<file path="config.mk">
export PLATFORM = ihp-sg13g2
export DESIGN_NAME = sc_rowbank_flat
export DESIGN_NICKNAME = d
export VERILOG_FILES = /design/src/rtl/sc_rowbank_pkg.sv /design/src/rtl/sc_rowbank_if.sv /design/src/rtl/sc_rowbank_edge.sv /design/src/rtl/sc_rowbank.sv /design/src/flat_wrapper.sv
export SDC_FILE = /design/constraint.sdc
export NUM_CORES = 1
export LEC_CHECK = 0
export ABC_AREA = 1
export BUFFER_PORTS_ARGS = -buffer_cell sg13g2_buf_2
export CORE_MARGIN = 17
export CORE_UTILIZATION = 43
export DETAILED_ROUTE_END_ITERATION = 10
export HOLD_SLACK_MARGIN = 0.1
export MAX_ROUTING_LAYER = Metal4
export SYNTH_ARGS = -nofsm -noshare
export SYNTH_HDL_FRONTEND = slang
export SYNTH_HIERARCHICAL = 1
export SYNTH_SLANG_ARGS = --single-unit
</file>
<file path="constraint.sdc">
create_clock -name SC_ROWBANK_CLOCK_50 -period 2.3 [get_ports SC_ROWBANK_CLOCK_50]
set_input_delay 0.345 -clock SC_ROWBANK_CLOCK_50 [delete_from_list [all_inputs] [get_ports SC_ROWBANK_CLOCK_50]]
set_output_delay 0.345 -clock SC_ROWBANK_CLOCK_50 [all_outputs]
set_load 0.02 [all_outputs]
</file>
<file path="src/rtl/sc_rowbank_pkg.sv">
// Shared select-code and FSM state definitions for the row bank.
// The select-producing state machine uses the same codes.
package sc_rowbank_pkg;

    localparam int DEF_ROW_WIDTH    = 8;
    localparam int DEF_NUM_ROWS     = 8;
    localparam int DEF_SELECT_WIDTH = 2;

    typedef enum logic [1:0] {
        SEL_CLEAR = 2'd0,
        SEL_HOLD  = 2'd1,
        SEL_LOAD  = 2'd2,
        SEL_RSVD  = 2'd3
    } sel_code_e;

    typedef enum logic [1:0] {
        IDLE   = 2'd0,
        UPDATE = 2'd1,
        DONE   = 2'd2
    } state_e;

    // The reserved code behaves exactly like HOLD, so fold it away here.
    function automatic sel_code_e decode_sel(input logic [1:0] code);
        sel_code_e c;
        c = sel_code_e'(code);
        if (c == SEL_RSVD) begin
            c = SEL_HOLD;
        end
        return c;
    endfunction

endpackage

</file>
<file path="src/rtl/sc_rowbank_if.sv">
// Bus between the select-code producer (master) and the row bank (slave).
interface sc_rowbank_if #(
    parameter int ROW_WIDTH    = 8,
    parameter int NUM_ROWS     = 8,
    parameter int SELECT_WIDTH = 2
);

    logic [NUM_ROWS*SELECT_WIDTH-1:0] SC_ROWBANK_SELECT_IN;
    logic                             SC_ROWBANK_APPLY_InLow;
    logic [ROW_WIDTH-1:0]             SC_ROWBANK_DATA_IN;
    logic                             SC_ROWBANK_SCROLL_InHigh;
    logic [NUM_ROWS*ROW_WIDTH-1:0]    SC_ROWBANK_ROWS_OUT;
    logic                             SC_ROWBANK_BUSY_OutHigh;
    logic                             SC_ROWBANK_DONE_OutHigh;

    modport master (
        output SC_ROWBANK_SELECT_IN,
        output SC_ROWBANK_APPLY_InLow,
        output SC_ROWBANK_DATA_IN,
        output SC_ROWBANK_SCROLL_InHigh,
        input  SC_ROWBANK_ROWS_OUT,
        input  SC_ROWBANK_BUSY_OutHigh,
        input  SC_ROWBANK_DONE_OutHigh
    );

    modport slave (
        input  SC_ROWBANK_SELECT_IN,
        input  SC_ROWBANK_APPLY_InLow,
        input  SC_ROWBANK_DATA_IN,
        input  SC_ROWBANK_SCROLL_InHigh,
        output SC_ROWBANK_ROWS_OUT,
        output SC_ROWBANK_BUSY_OutHigh,
        output SC_ROWBANK_DONE_OutHigh
    );

endinterface

</file>
<file path="src/rtl/sc_rowbank_edge.sv">
// Falling-edge detector for the active-low apply request.
// History resets to 1 so a low level after reset counts as a fresh request.
module sc_rowbank_edge (
    input  logic clk,
    input  logic rst,
    input  logic apply_n,
    output logic apply_evt
);

    logic prev_q;

    always_ff @(posedge clk) begin
        if (rst) begin
            prev_q <= 1'b1;
        end else begin
            prev_q <= apply_n;
        end
    end

    assign apply_evt = prev_q & ~apply_n;

endmodule

</file>
<file path="src/rtl/sc_rowbank.sv">
// Registered row bank: applies latched per-row select codes one row per clock
// after an apply request, and scrolls the image down on scroll ticks when idle.
module sc_rowbank
    import sc_rowbank_pkg::*;
#(
    parameter int ROW_WIDTH    = DEF_ROW_WIDTH,
    parameter int NUM_ROWS     = DEF_NUM_ROWS,
    parameter int SELECT_WIDTH = DEF_SELECT_WIDTH
) (
    input logic        SC_ROWBANK_CLOCK_50,
    input logic        SC_ROWBANK_RESET_InHigh,
    sc_rowbank_if.slave bus
);

    localparam int IDX_W = (NUM_ROWS > 1) ? $clog2(NUM_ROWS) : 1;
    localparam logic [IDX_W-1:0] LAST_IDX = IDX_W'(NUM_ROWS - 1);

    logic clk;
    logic rst;

    assign clk = SC_ROWBANK_CLOCK_50;
    assign rst = SC_ROWBANK_RESET_InHigh;

    state_e                              state_q, state_d;
    logic [IDX_W-1:0]                    idx_q, idx_d;
    logic                                pend_q, pend_d;
    logic [NUM_ROWS*SELECT_WIDTH-1:0]    sel_q;
    logic [NUM_ROWS-1:0][ROW_WIDTH-1:0]  rows_q;
    logic                                busy_q;
    logic                                done_q;

    logic                                apply_evt;
    logic                                do_latch;
    logic                                do_scroll;
    logic                                do_write;
    logic [SELECT_WIDTH-1:0]             cur_sel;

    sc_rowbank_edge u_edge (
        .clk       (clk),
        .rst       (rst),
        .apply_n   (bus.SC_ROWBANK_APPLY_InLow),
        .apply_evt (apply_evt)
    );

    assign cur_sel = sel_q[idx_q*SELECT_WIDTH +: SELECT_WIDTH];

    always_ff @(posedge clk) begin
        if (rst) begin
            state_q <= IDLE;
            idx_q   <= '0;
            pend_q  <= 1'b0;
            busy_q  <= 1'b0;
            done_q  <= 1'b0;
        end else begin
            state_q <= state_d;
            idx_q   <= idx_d;
            pend_q  <= pend_d;
            busy_q  <= (state_d != IDLE);
            done_q  <= (state_d == DONE);
        end
    end

    // Apply wins over scroll in IDLE; any tick that cannot run now is remembered once.
    always_comb begin
        state_d   = state_q;
        idx_d     = idx_q;
        pend_d    = pend_q;
        do_latch  = 1'b0;
        do_scroll = 1'b0;
        do_write  = 1'b0;
        case (state_q)
            IDLE: begin
                if (apply_evt) begin
                    state_d  = UPDATE;
                    idx_d    = '0;
                    do_latch = 1'b1;
                    if (bus.SC_ROWBANK_SCROLL_InHigh) begin
                        pend_d = 1'b1;
                    end
                end else if (bus.SC_ROWBANK_SCROLL_InHigh || pend_q) begin
                    do_scroll = 1'b1;
                    pend_d    = 1'b0;
                end
            end
            UPDATE: begin
                do_write = 1'b1;
                if (bus.SC_ROWBANK_SCROLL_InHigh) begin
                    pend_d = 1'b1;
                end
                if (idx_q == LAST_IDX) begin
                    state_d = DONE;
                end else begin
                    idx_d = idx_q + 1'b1;
                end
            end
            DONE: begin
                if (bus.SC_ROWBANK_SCROLL_InHigh) begin
                    pend_d = 1'b1;
                end
                state_d = IDLE;
            end
            default: begin
                state_d = IDLE;
            end
        endcase
    end

    always_ff @(posedge clk) begin
        if (rst) begin
            rows_q <= '0;
            sel_q  <= '0;
        end else begin
            if (do_latch) begin
                sel_q <= bus.SC_ROWBANK_SELECT_IN;
            end
            if (do_scroll) begin
                rows_q <= {rows_q[NUM_ROWS-2:0], bus.SC_ROWBANK_DATA_IN};
            end else if (do_write) begin
                case (decode_sel(cur_sel))
                    SEL_CLEAR: rows_q[idx_q] <= '0;
                    SEL_LOAD:  rows_q[idx_q] <= bus.SC_ROWBANK_DATA_IN;
                    default:   rows_q[idx_q] <= rows_q[idx_q];
                endcase
            end
        end
    end

    assign bus.SC_ROWBANK_ROWS_OUT     = rows_q;
    assign bus.SC_ROWBANK_BUSY_OutHigh = busy_q;
    assign bus.SC_ROWBANK_DONE_OutHigh = done_q;

endmodule

</file>
<file path="src/flat_wrapper.sv">
// flat-port wrapper written by rule: the top's interface ports become plain ports
module sc_rowbank_flat import sc_rowbank_pkg::*;
#(
    parameter int ROW_WIDTH    = DEF_ROW_WIDTH,
    parameter int NUM_ROWS     = DEF_NUM_ROWS,
    parameter int SELECT_WIDTH = DEF_SELECT_WIDTH
)
  (SC_ROWBANK_CLOCK_50, SC_ROWBANK_RESET_InHigh, bus_SC_ROWBANK_SELECT_IN, bus_SC_ROWBANK_APPLY_InLow, bus_SC_ROWBANK_DATA_IN, bus_SC_ROWBANK_SCROLL_InHigh, bus_SC_ROWBANK_ROWS_OUT, bus_SC_ROWBANK_BUSY_OutHigh, bus_SC_ROWBANK_DONE_OutHigh);
  sc_rowbank_if #(.ROW_WIDTH(ROW_WIDTH), .NUM_ROWS(NUM_ROWS), .SELECT_WIDTH(SELECT_WIDTH)) bus_i ();
  input logic SC_ROWBANK_CLOCK_50;
  input logic SC_ROWBANK_RESET_InHigh;
  input wire logic [$bits(bus_i.SC_ROWBANK_SELECT_IN)-1:0] bus_SC_ROWBANK_SELECT_IN;
  input wire logic [$bits(bus_i.SC_ROWBANK_APPLY_InLow)-1:0] bus_SC_ROWBANK_APPLY_InLow;
  input wire logic [$bits(bus_i.SC_ROWBANK_DATA_IN)-1:0] bus_SC_ROWBANK_DATA_IN;
  input wire logic [$bits(bus_i.SC_ROWBANK_SCROLL_InHigh)-1:0] bus_SC_ROWBANK_SCROLL_InHigh;
  output wire logic [$bits(bus_i.SC_ROWBANK_ROWS_OUT)-1:0] bus_SC_ROWBANK_ROWS_OUT;
  output wire logic [$bits(bus_i.SC_ROWBANK_BUSY_OutHigh)-1:0] bus_SC_ROWBANK_BUSY_OutHigh;
  output wire logic [$bits(bus_i.SC_ROWBANK_DONE_OutHigh)-1:0] bus_SC_ROWBANK_DONE_OutHigh;
  assign bus_i.SC_ROWBANK_SELECT_IN = bus_SC_ROWBANK_SELECT_IN;
  assign bus_i.SC_ROWBANK_APPLY_InLow = bus_SC_ROWBANK_APPLY_InLow;
  assign bus_i.SC_ROWBANK_DATA_IN = bus_SC_ROWBANK_DATA_IN;
  assign bus_i.SC_ROWBANK_SCROLL_InHigh = bus_SC_ROWBANK_SCROLL_InHigh;
  assign bus_SC_ROWBANK_ROWS_OUT = bus_i.SC_ROWBANK_ROWS_OUT;
  assign bus_SC_ROWBANK_BUSY_OutHigh = bus_i.SC_ROWBANK_BUSY_OutHigh;
  assign bus_SC_ROWBANK_DONE_OutHigh = bus_i.SC_ROWBANK_DONE_OutHigh;
  sc_rowbank #(.ROW_WIDTH(ROW_WIDTH), .NUM_ROWS(NUM_ROWS), .SELECT_WIDTH(SELECT_WIDTH)) u_core (.SC_ROWBANK_CLOCK_50(SC_ROWBANK_CLOCK_50), .SC_ROWBANK_RESET_InHigh(SC_ROWBANK_RESET_InHigh), .bus(bus_i));
endmodule
</file>
==> reports/metrics.cfg, run 1 <==
[finish]
n_antenna_cell = 0
finalNetCount = 1121
multi_input_area_mm2 = 0.005534
drive_above_1_share = 0.1328
final_cell_mix = a21oi_1, nand2_1, o21ai_1
syn_to_final_growth_pct = 21.14
n_fill_cell = 1524
regArea_mm2 = 0.004311
final_common_cell = a21oi_1

[critical_path]
reg2reg_to = u_core/bus.SC_ROWBANK_ROWS_OUT[43]$_SDFFE_PP0P_
arrival_ns = 2.22
required_ns = 2.47
critPathMostFrequentCell = buf_1
cp-end-kind = flip-flop
slowest_stage = dfrbpq_1
max_stage_delay_ns = 0.26
worstSetupStartpointType = flip-flop
worstPathCellList = buf_1 -> inv_1 -> nand3_1 -> nor2_1 -> nor2_1 -> nand2_1 -> nor2_2 -> buf_1 -> buf_1 -> buf_1 -> buf_1 -> nand2_1 -> a21oi_1 -> o21ai_1 -> a21oi_1
path_max_fanout = 8
timing.rr.start = u_core/idx_q[0]$_SDFFE_PP0P_
critPathKind = reg2reg
rr_worst_depth = 15
r2r_slack_ns = 0.26

[power]
total_power_w = 0.004932
power_density_mw_per_mm2 = 375.0
p_leak_nw = 759.6
ir_worst_vdd_mv = 7.538

[timing]
clock.fmax_ghz = 0.4895
hold_viol = 0
drv_fanout = 1
setup_viol = 0
max-slew-margin-rel = 0.8622
setup_tns_ns = 0
max_slew.worst_pin.slew_ns = 0.3455
fin_crit_sh = 0.8883
skew_ns = 0.01383
slew_viol_final = 0
grt_setup_unrepaired = no
min_period_ns = 2.043

[route]
drt-wirelength-per-cell_um = 25.86
drc = 0
drt_first_pass_iters = 4
wl_metal2_um = 13390
vias_per_cell = 5.987
antenna_left = 0
top_layer = Metal4
wl_um = 28430
wl_metal3_um = 13650
metal4_length_um = 1387
drt-initial-drc-count = 498
vias = 6580

[floorplan]
fp.dieW_um = 192.9
num_tap_cells = 0
dieArea_mm2 = 0.03721
start_util = 0.4422
ios = 94
die_h_um = 192.9
rows = 41
core_area_mm2 = 0.02455

[synth]
synthesis.area_mm2 = 0.01086
ys_seq_area_frac = 0.3971
synthCells = 870
synth_seq_cells = 88
synth.distinct_cells = 25
avgSynthCellArea_um2 = 12.48
yosysWarnings = 5
ys.flop_type = dfrbpq_1

[cts]
holdBufCountCts = 0
cts_tree = built
cts-root-buf = buf_8
numCtsBuffers = 17
cts_setup_buffers = 0
clock_latency_ns = 0.31
cts_buffer_depth = 2
cts_sinks = 88
htree_levels = 4
clk_pin_slew_ns = 0.03
cts_resized = 0

[global_routing]
antenna_found_initial = 0
grt_pass1_vias = 6324
grt_usage = 0.1413
gr-total-overflow = 0
grt_max_degree = 17
grt_pass1_wl_um = 42990

[min_path]
hold_end = u_core/u_edge/prev_q$_SDFF_PP1_
worstHoldPathType = in2reg
worstHoldStart = bus_SC_ROWBANK_APPLY_InLow
min_path_cells = 3

[run_status]
status = finished with violations
violations = fanout limit

[place]
place.gp.congestion = 0.6518
dp_hpwl_um = 22030
io_buffers = 93

[flow_run]
cap_violations = 0

-- cell type report --
type                            instances  area share
Clock buffer                           17     0.05698
Timing Repair Buffer                  179      0.1118
Multi-Input combinational cell        650      0.4208
Tie cell                               88     0.04857
Clock inverter                          8    0.003311
Inverter                               69     0.03077
Sequential cell                        88      0.3278
-- registers in the layout, indices dropped and copies added, names as in the netlist --
register                            flops
u_core/bus.SC_ROWBANK_ROWS_OUT         64
u_core/sel_q                           16
u_core/idx_q                            3
u_core/state_q                          2
u_core/bus.SC_ROWBANK_BUSY_OutHigh      1
u_core/pend_q                           1
u_core/u_edge/prev_q                    1
-- kinds of logic after synthesis --
group           share of synthesized area
compound gates                     0.3012
simple gates                       0.2086
buf+inv                           0.09176
flops                              0.3971
other cells                      0.001337
-- cell usage after synthesis (3+ instances only) --
cell,instances,area share
dfrbpq_1,88,0.40
nor3_2,3,0.0045
nand2_2,11,0.011
nor2_2,5,0.0050
a21oi_1,199,0.17
nor2_1,53,0.035
inv_1,57,0.029
nand2b_1,4,0.0033
buf_1,37,0.025
nor3_1,6,0.0050
buf_4,14,0.019
o21ai_1,155,0.13
inv_2,10,0.0067
a21oi_2,3,0.0040
buf_2,8,0.0067
nand3_1,14,0.012
nand2_1,191,0.13
-- worst max path at each step --
stage                            startpoint  cells past startpoint                                               to
2_1_floorplan    bus_SC_ROWBANK_APPLY_InLow                      9  u_core/bus.SC_ROWBANK_ROWS_OUT[12]$_SDFFE_PP0P_
3_3_place_gp     bus_SC_ROWBANK_APPLY_InLow                     13  u_core/bus.SC_ROWBANK_ROWS_OUT[56]$_SDFFE_PP0P_
3_5_place_dp     bus_SC_ROWBANK_APPLY_InLow                     13  u_core/bus.SC_ROWBANK_ROWS_OUT[56]$_SDFFE_PP0P_
4_1_cts        u_core/idx_q[0]$_SDFFE_PP0P_                     15  u_core/bus.SC_ROWBANK_ROWS_OUT[62]$_SDFFE_PP0P_
5_1_grt        u_core/idx_q[0]$_SDFFE_PP0P_                     15  u_core/bus.SC_ROWBANK_ROWS_OUT[44]$_SDFFE_PP0P_
6_report       u_core/idx_q[0]$_SDFFE_PP0P_                     15  u_core/bus.SC_ROWBANK_ROWS_OUT[43]$_SDFFE_PP0P_
-- critical path: cells and delay by family (launching register included) --
kind / cells / cell delay (ns)
buffers and inverters: 6 / 0.92
DFF: 1 / 0.26
AOI/OAI and AO/OA: 3 / 0.23
and+or+nand+nor: 6 / 0.49
-- through the flow --
step	cells	worst slack, ns	utilization	area (µm²)	hold WS (ns)
floorplan	956	0.9685	-	11480	0.2632
global placement	1074	0.2630	0.5034	12360	0.2768
detailed placement	1074	0.2972	0.5034	12360	0.2797
CTS	1099	0.2923	0.5357	13150	0.1829
global route	1099	0.03525	0.5357	13150	0.1744
finish	1099	0.2570	0.5357	13150	0.2037
-- report_power, final --
group | internal (W) | switching [W] | total, W
registers | 0.00231 | 0.000151 | 0.00246
clock network | 0.00105 | 0.000506 | 0.00156
logic | 0.000299 | 0.000614 | 0.000913
total | 0.00366 | 0.00127 | 0.00493
-- routing by layer --
layer	track usage	up-vias
Metal5	-	-
Metal4	0.002743	0
Metal3	0.1783	251
Metal2	0.2328	2999
Metal1	-	3330
No activity file was read; power rests on OpenSTA's default activity.
==> run 2, diff against run 1 <==
- CORE_MARGIN: 17 -> 30
- PLACE_DENSITY: unset -> 0.75
==> reports/metrics.cfg, run 2 (synthesis results as in run 1) <==
[route]
antenna_left = 0
drt-wirelength-per-cell_um = 25.93
wl_um = 28630
drt_first_pass_iters = 5
drc = 0
vias = 6676
vias_per_cell = 6.047
drt-initial-drc-count = 481

[floorplan]
num_tap_cells = 0
ios = 94
core_area_mm2 = 0.02455
fp.dieW_um = 218.9
start_util = 0.4422
rows = 41
dieArea_mm2 = 0.04791
die_h_um = 218.9

[critical_path]
path_max_fanout = 8
cp-end-kind = flip-flop
critPathKind = reg2reg
cp-endpoint = u_core/bus.SC_ROWBANK_ROWS_OUT[63]$_SDFFE_PP0P_
timing.rr.start = u_core/idx_q[0]$_SDFFE_PP0P_
arrival_ns = 2.13
rr_worst_depth = 12
critPathLaunch = u_core/idx_q[0]$_SDFFE_PP0P_
r2r_slack_ns = 0.35
worstSetupStartpointType = flip-flop
required_ns = 2.47
reg2reg_to = u_core/bus.SC_ROWBANK_ROWS_OUT[63]$_SDFFE_PP0P_

[cts]
cts-root-buf = buf_8
holdBufCountCts = 0
clk_pin_slew_ns = 0.03
cts_buffer_depth = 2
cts_sinks = 88
numCtsBuffers = 17
cts_tree = built
cts_resized = 0
cts_setup_buffers = 0
clock_latency_ns = 0.31
htree_levels = 4

[finish]
final_common_cell = a21oi_1
final_cell_mix = a21oi_1, nand2_1, o21ai_1
finish.utilization = 0.5373
n_antenna_cell = 0
finalNetCount = 1126
syn_to_final_growth_pct = 21.49
drive_above_1_share = 0.1332
largest_register_ff_count = 64

[timing]
setup_tns_ns = 0
setup_viol = 0
max_slew.worst_pin.slew_ns = 0.5625
skew_ns = 0.01298
slew_viol_final = 0
hold_viol = 0
grt_setup_unrepaired = no
drv_fanout = 1
clock.fmax_ghz = 0.5118
min_period_ns = 1.954
fin_crit_sh = 0.8495
max-slew-margin-rel = 0.7756

[place]
io_buffers = 93
place.gp.congestion = 0.6488
dp_hpwl_um = 22430

[flow_run]
cap_violations = 0

[power]
ir_worst_vdd_mv = 17.41
p_leak_nw = 761.0
power_density_mw_per_mm2 = 372.5

[global_routing]
grtUsagemetal4 = 0
grt_max_degree = 17
grt_use_metal2 = 0.1991
grt_usage = 0.1089
metal3_usage = 0.1236
busiest_layer = Metal2
gr-total-overflow = 0
grt_pass1_vias = 6258
grt_pass1_wl_um = 43190
antenna_found_initial = 0

[run_status]
status = finished with violations
violations = fanout limit

[min_path]
worstHoldPathType = in2reg

[run 2: where the power goes]
part / switching (W) / internal, W
registers: 0.000148 / 0.00231
logic: 0.000614 / 0.000301
clock network: 0.000491 / 0.00105
total: 0.00125 / 0.00366
[run 2: through the flow]
| stage | setup WS [ns] | instances | cell area [µm²] | total power (W) | hold slack (ns) |
|---|---|---|---|---|---|
| 2_1_floorplan | 0.9685 | 956 | 11480 | 0.003027 | 0.2632 |
| 3_3_place_gp | 0.3919 | 1079 | 12400 | 0.003366 | 0.2732 |
| 3_5_place_dp | 0.3552 | 1079 | 12400 | 0.003377 | 0.2782 |
| 4_1_cts | 0.3818 | 1104 | 13190 | 0.004933 | 0.1939 |
| 5_1_grt | 0.1806 | 1104 | 13190 | 0.005121 | 0.1926 |
| 6_report | 0.3460 | 1104 | 13190 | 0.004913 | 0.2140 |
[run 2: per-layer routing]
layer   up-vias  wire length [µm]
Metal5        -                 0
Metal4        0              1370
Metal3      248             12690
Metal2     3068             14560
Metal1     3360                 -
[run 2: area by class of cell]
type                       instances  area (µm²)
timing repair buffer             184        1508
clock inverter                     8       43.55
multi-input combinational        650        5534
fill                            1502       11360
clock buffer                      17       749.3
sequential                        88        4311
tie                               88       638.7
inverter                          69       404.6
[run 2: worst min-delay path by stage]
stage	from	to	slack, ns	depth (start not counted)
after floorplan	u_core/pend_q$_SDFFE_PP0P_	u_core/pend_q$_SDFFE_PP0P_	0.26	2
after global placement	u_core/pend_q$_SDFFE_PP0P_	u_core/pend_q$_SDFFE_PP0P_	0.27	2
after detailed placement	u_core/pend_q$_SDFFE_PP0P_	u_core/pend_q$_SDFFE_PP0P_	0.28	2
after CTS	bus_SC_ROWBANK_APPLY_InLow	u_core/u_edge/prev_q$_SDFF_PP1_	0.19	3
after global routing	bus_SC_ROWBANK_APPLY_InLow	u_core/u_edge/prev_q$_SDFF_PP1_	0.19	3
final	bus_SC_ROWBANK_APPLY_InLow	u_core/u_edge/prev_q$_SDFF_PP1_	0.21	3
[run 2: critical path: stages, from the launching register on]
cell and delay, ns:
dfrbpq_1 0.25, buf_1 0.18, nand2_1 0.20, nor2_1 0.09, nor2_1 0.06, nand2_1 0.06, nor2_2 0.08, nor2_2 0.24
a21oi_2 0.27, inv_4 0.06, buf_1 0.18, a21oi_1 0.07, a21oi_1 0.10
==> run 3, diff against run 2 <==
- ABC_AREA: 1 -> 0
- clock period: 2.3 -> 1.8 ns (I/O delays scaled with it)
==> reports/metrics.cfg, run 3 <==
[timing]
hold_viol = 0
min_period_ns = 1.735
holdWs_ns = 0.1400
setup_tns_ns = 0
fin_crit_sh = 0.9639
max_slew.worst_pin.slew_ns = 0.4157
max-slew-margin-rel = 0.8342
clock.fmax_ghz = 0.5764
setup_viol = 0
grt_setup_unrepaired = no
drv_fanout = 1
fin_ws_ns = 0.06504
slew_viol_final = 0
skew_ns = 0.007597

[critical_path]
worstPathCellList = buf_8 -> buf_1 -> nor2b_2 -> a22oi_1 -> nand3_1 -> and3_1 -> nor2_1 -> a221oi_1
critical_path_buf_inv_count = 2
worstSetupStartpointType = flip-flop
slowest_stage = dfrbpq_1
cp-end-kind = flip-flop
required_ns = 1.96
critPathKind = reg2reg
arrival_ns = 1.89
path_max_fanout = 8
path_delay_family = simple AND/OR/NAND/NOR gates
max_stage_delay_ns = 0.29

[power]
power.share.combinational = 0.142
power_density_mw_per_mm2 = 445.2
seqPwrFrac = 0.513
power.switching_w = 0.001287
p_leak_nw = 781.7
p_clk_frac = 0.345
ir_worst_vdd_mv = 23.22
swShare = 0.2234
p_int_w = 0.004473

[floorplan]
rows = 41
fp.dieW_um = 218.1
die_h_um = 218.1
ios = 94
core_area_mm2 = 0.02440
num_tap_cells = 0
dieArea_mm2 = 0.04755
start_util = 0.4403

[synth]
synthCells = 731
synth_seq_cells = 88
synthesis.area_mm2 = 0.01074
ys_seq_area_frac = 0.4014
avgSynthCellArea_um2 = 14.70
yosysWarnings = 5
synth_top_area_cell = dfrbpq_1
synth.most_common_cell = o21ai_1
synthTopCellsByCount = o21ai_1, a21oi_1, dfrbpq_1, nand2_1, a22oi_1
ys.flop_type = dfrbpq_1
yosysTopAreaCellShare = 0.4014
synth_area_leaders = dfrbpq_1, o21ai_1, a21oi_1
synth.distinct_cells = 35

[cts]
htree_levels = 4
clock_latency_ns = 0.30
cts-root-buf = buf_8
numCtsBuffers = 17
cts_buffer_depth = 2
cts_tree = built
clk_pin_slew_ns = 0.03
cts_sinks = 88
holdBufCountCts = 0

[finish]
final_common_cell = o21ai_1
finalNetCount = 976
syn_to_final_growth_pct = 20.44
design_area_mm2 = 0.01294
n_antenna_cell = 0
largest_register_ff_count = 64
n_fill_cell = 1423
finish.utilization = 0.5303
final_cell_mix = o21ai_1, buf_2, a21oi_1
drive_above_1_share = 0.1656

[global_routing]
grt_pass1_wl_um = 44320
metal3_usage = 0.1337
grt_max_degree = 17
busiest_layer = Metal2
grt_usage = 0.1125
antenna_found_initial = 0
grt_use_metal2 = 0.1953
grt_pass1_vias = 6187
gr-total-overflow = 0
grtUsagemetal4 = 0.002814

[route]
wl_um = 29660
vias = 6271
drt-initial-drc-count = 508
vias_per_cell = 6.573
drc = 0
drt_first_pass_iters = 5
antenna_left = 0
drt-wirelength-per-cell_um = 31.09

[place]
dp_hpwl_um = 23590
pre_cts_ws_ns = 0.06615
io_buffers = 93
place.gp.congestion = 0.6590
post_dp_cell_area_mm2 = 0.01210

[run_status]
status = finished with violations
violations = fanout limit

[min_path]
worstHoldPathType = in2reg

[flow_run]
cap_violations = 0

-- run 3: changes by cell type after synthesis, sizes merged, moves of 17 or more --
cell	delta
a21o	+18
a21oi	-106
a221oi	+19
a22oi	+53
and2	+29
inv	-47
nand2	-127
nor2	-17
o21ai	-38
-- run 3: through the flow --
step / total power (W) / cells
6_report: 0.005761 / 954
5_1_grt: 0.005932 / 954
4_1_cts: 0.005766 / 951
3_5_place_dp: 0.003769 / 926
3_3_place_gp: 0.003760 / 926
2_1_floorplan: 0.003482 / 817
-- run 3: worst register-to-register path, stage delays in order, from the launching register on --
cell      delay (ns)
dfrbpq_1        0.29
buf_8           0.14
buf_1           0.18
nor2b_2         0.07
a22oi_1         0.10
nand3_1         0.24
and3_1          0.24
nor2_1          0.21
a221oi_1        0.13
-- run 3: cells by family (layout without fill, tap and decap cells) --
group,after synthesis,count (layout),share of synthesized area
AND/OR/NAND/NOR,228,228,0.1890
other,2,88,0.001351
AO/OA/AOI/OAI,304,304,0.2833
buffers and inverters,90,227,0.08733
flip-flops,88,88,0.4014
multiplexers,19,19,0.03767
-- run 3: area by class of cell --
| class | instances | area [µm²] | share of cell area |
|---|---|---|---|
| timing repair buffer | 180 | 1586 | 0.1226 |
| tie | 88 | 638.7 | 0.04936 |
| clock buffer | 17 | 749.3 | 0.05792 |
| inverter | 22 | 123.4 | 0.009536 |
| clock inverter | 8 | 43.55 | 0.003366 |
| sequential | 88 | 4313 | 0.3333 |
| multi-input combinational | 551 | 5485 | 0.4239 |
-- run 3: routing by layer --
layer | vias up | part of all wire | wire (µm)
Metal1 | 3061 | - | -
Metal2 | 2873 | 0.48 | 14260
Metal3 | 337 | 0.46 | 13530
Metal4 | 0 | 0.063 | 1871
Metal5 | - | 0 | 0
-- run 3: power groups by stage --
stage	clock [W]	sequential [W]	combinational, W
after detailed placement	0	0.00298	0.000792
after CTS	0.00201	0.00295	0.000798
after global routing	0.00207	0.00297	0.000892
final	0.00199	0.00296	0.000818
after global placement	0	0.00298	0.000784
after floorplan	0	0.00298	0.000497
-- run 3: what timing repair did --
item                       in CTS  in global routing
resized for setup               0                  6
hold endpoints to repair        0                  0
setup buffers                   0                  3
setup endpoints to repair       0                 23
-- run 3: final timing paths --
check	from	end	slack, ns	cells after the start
max	u_core/idx_q[1]$_SDFFE_PP0P_	u_core/bus.SC_ROWBANK_ROWS_OUT[13]$_SDFFE_PP0P_	0.07	8
min	bus_SC_ROWBANK_SELECT_IN[4]	u_core/sel_q[4]$_SDFFE_PP0P_	0.14	3
max reg2reg	u_core/idx_q[1]$_SDFFE_PP0P_	u_core/bus.SC_ROWBANK_ROWS_OUT[13]$_SDFFE_PP0P_	0.07	8
min reg2reg	u_core/pend_q$_SDFFE_PP0P_	u_core/pend_q$_SDFFE_PP0P_	0.29	2
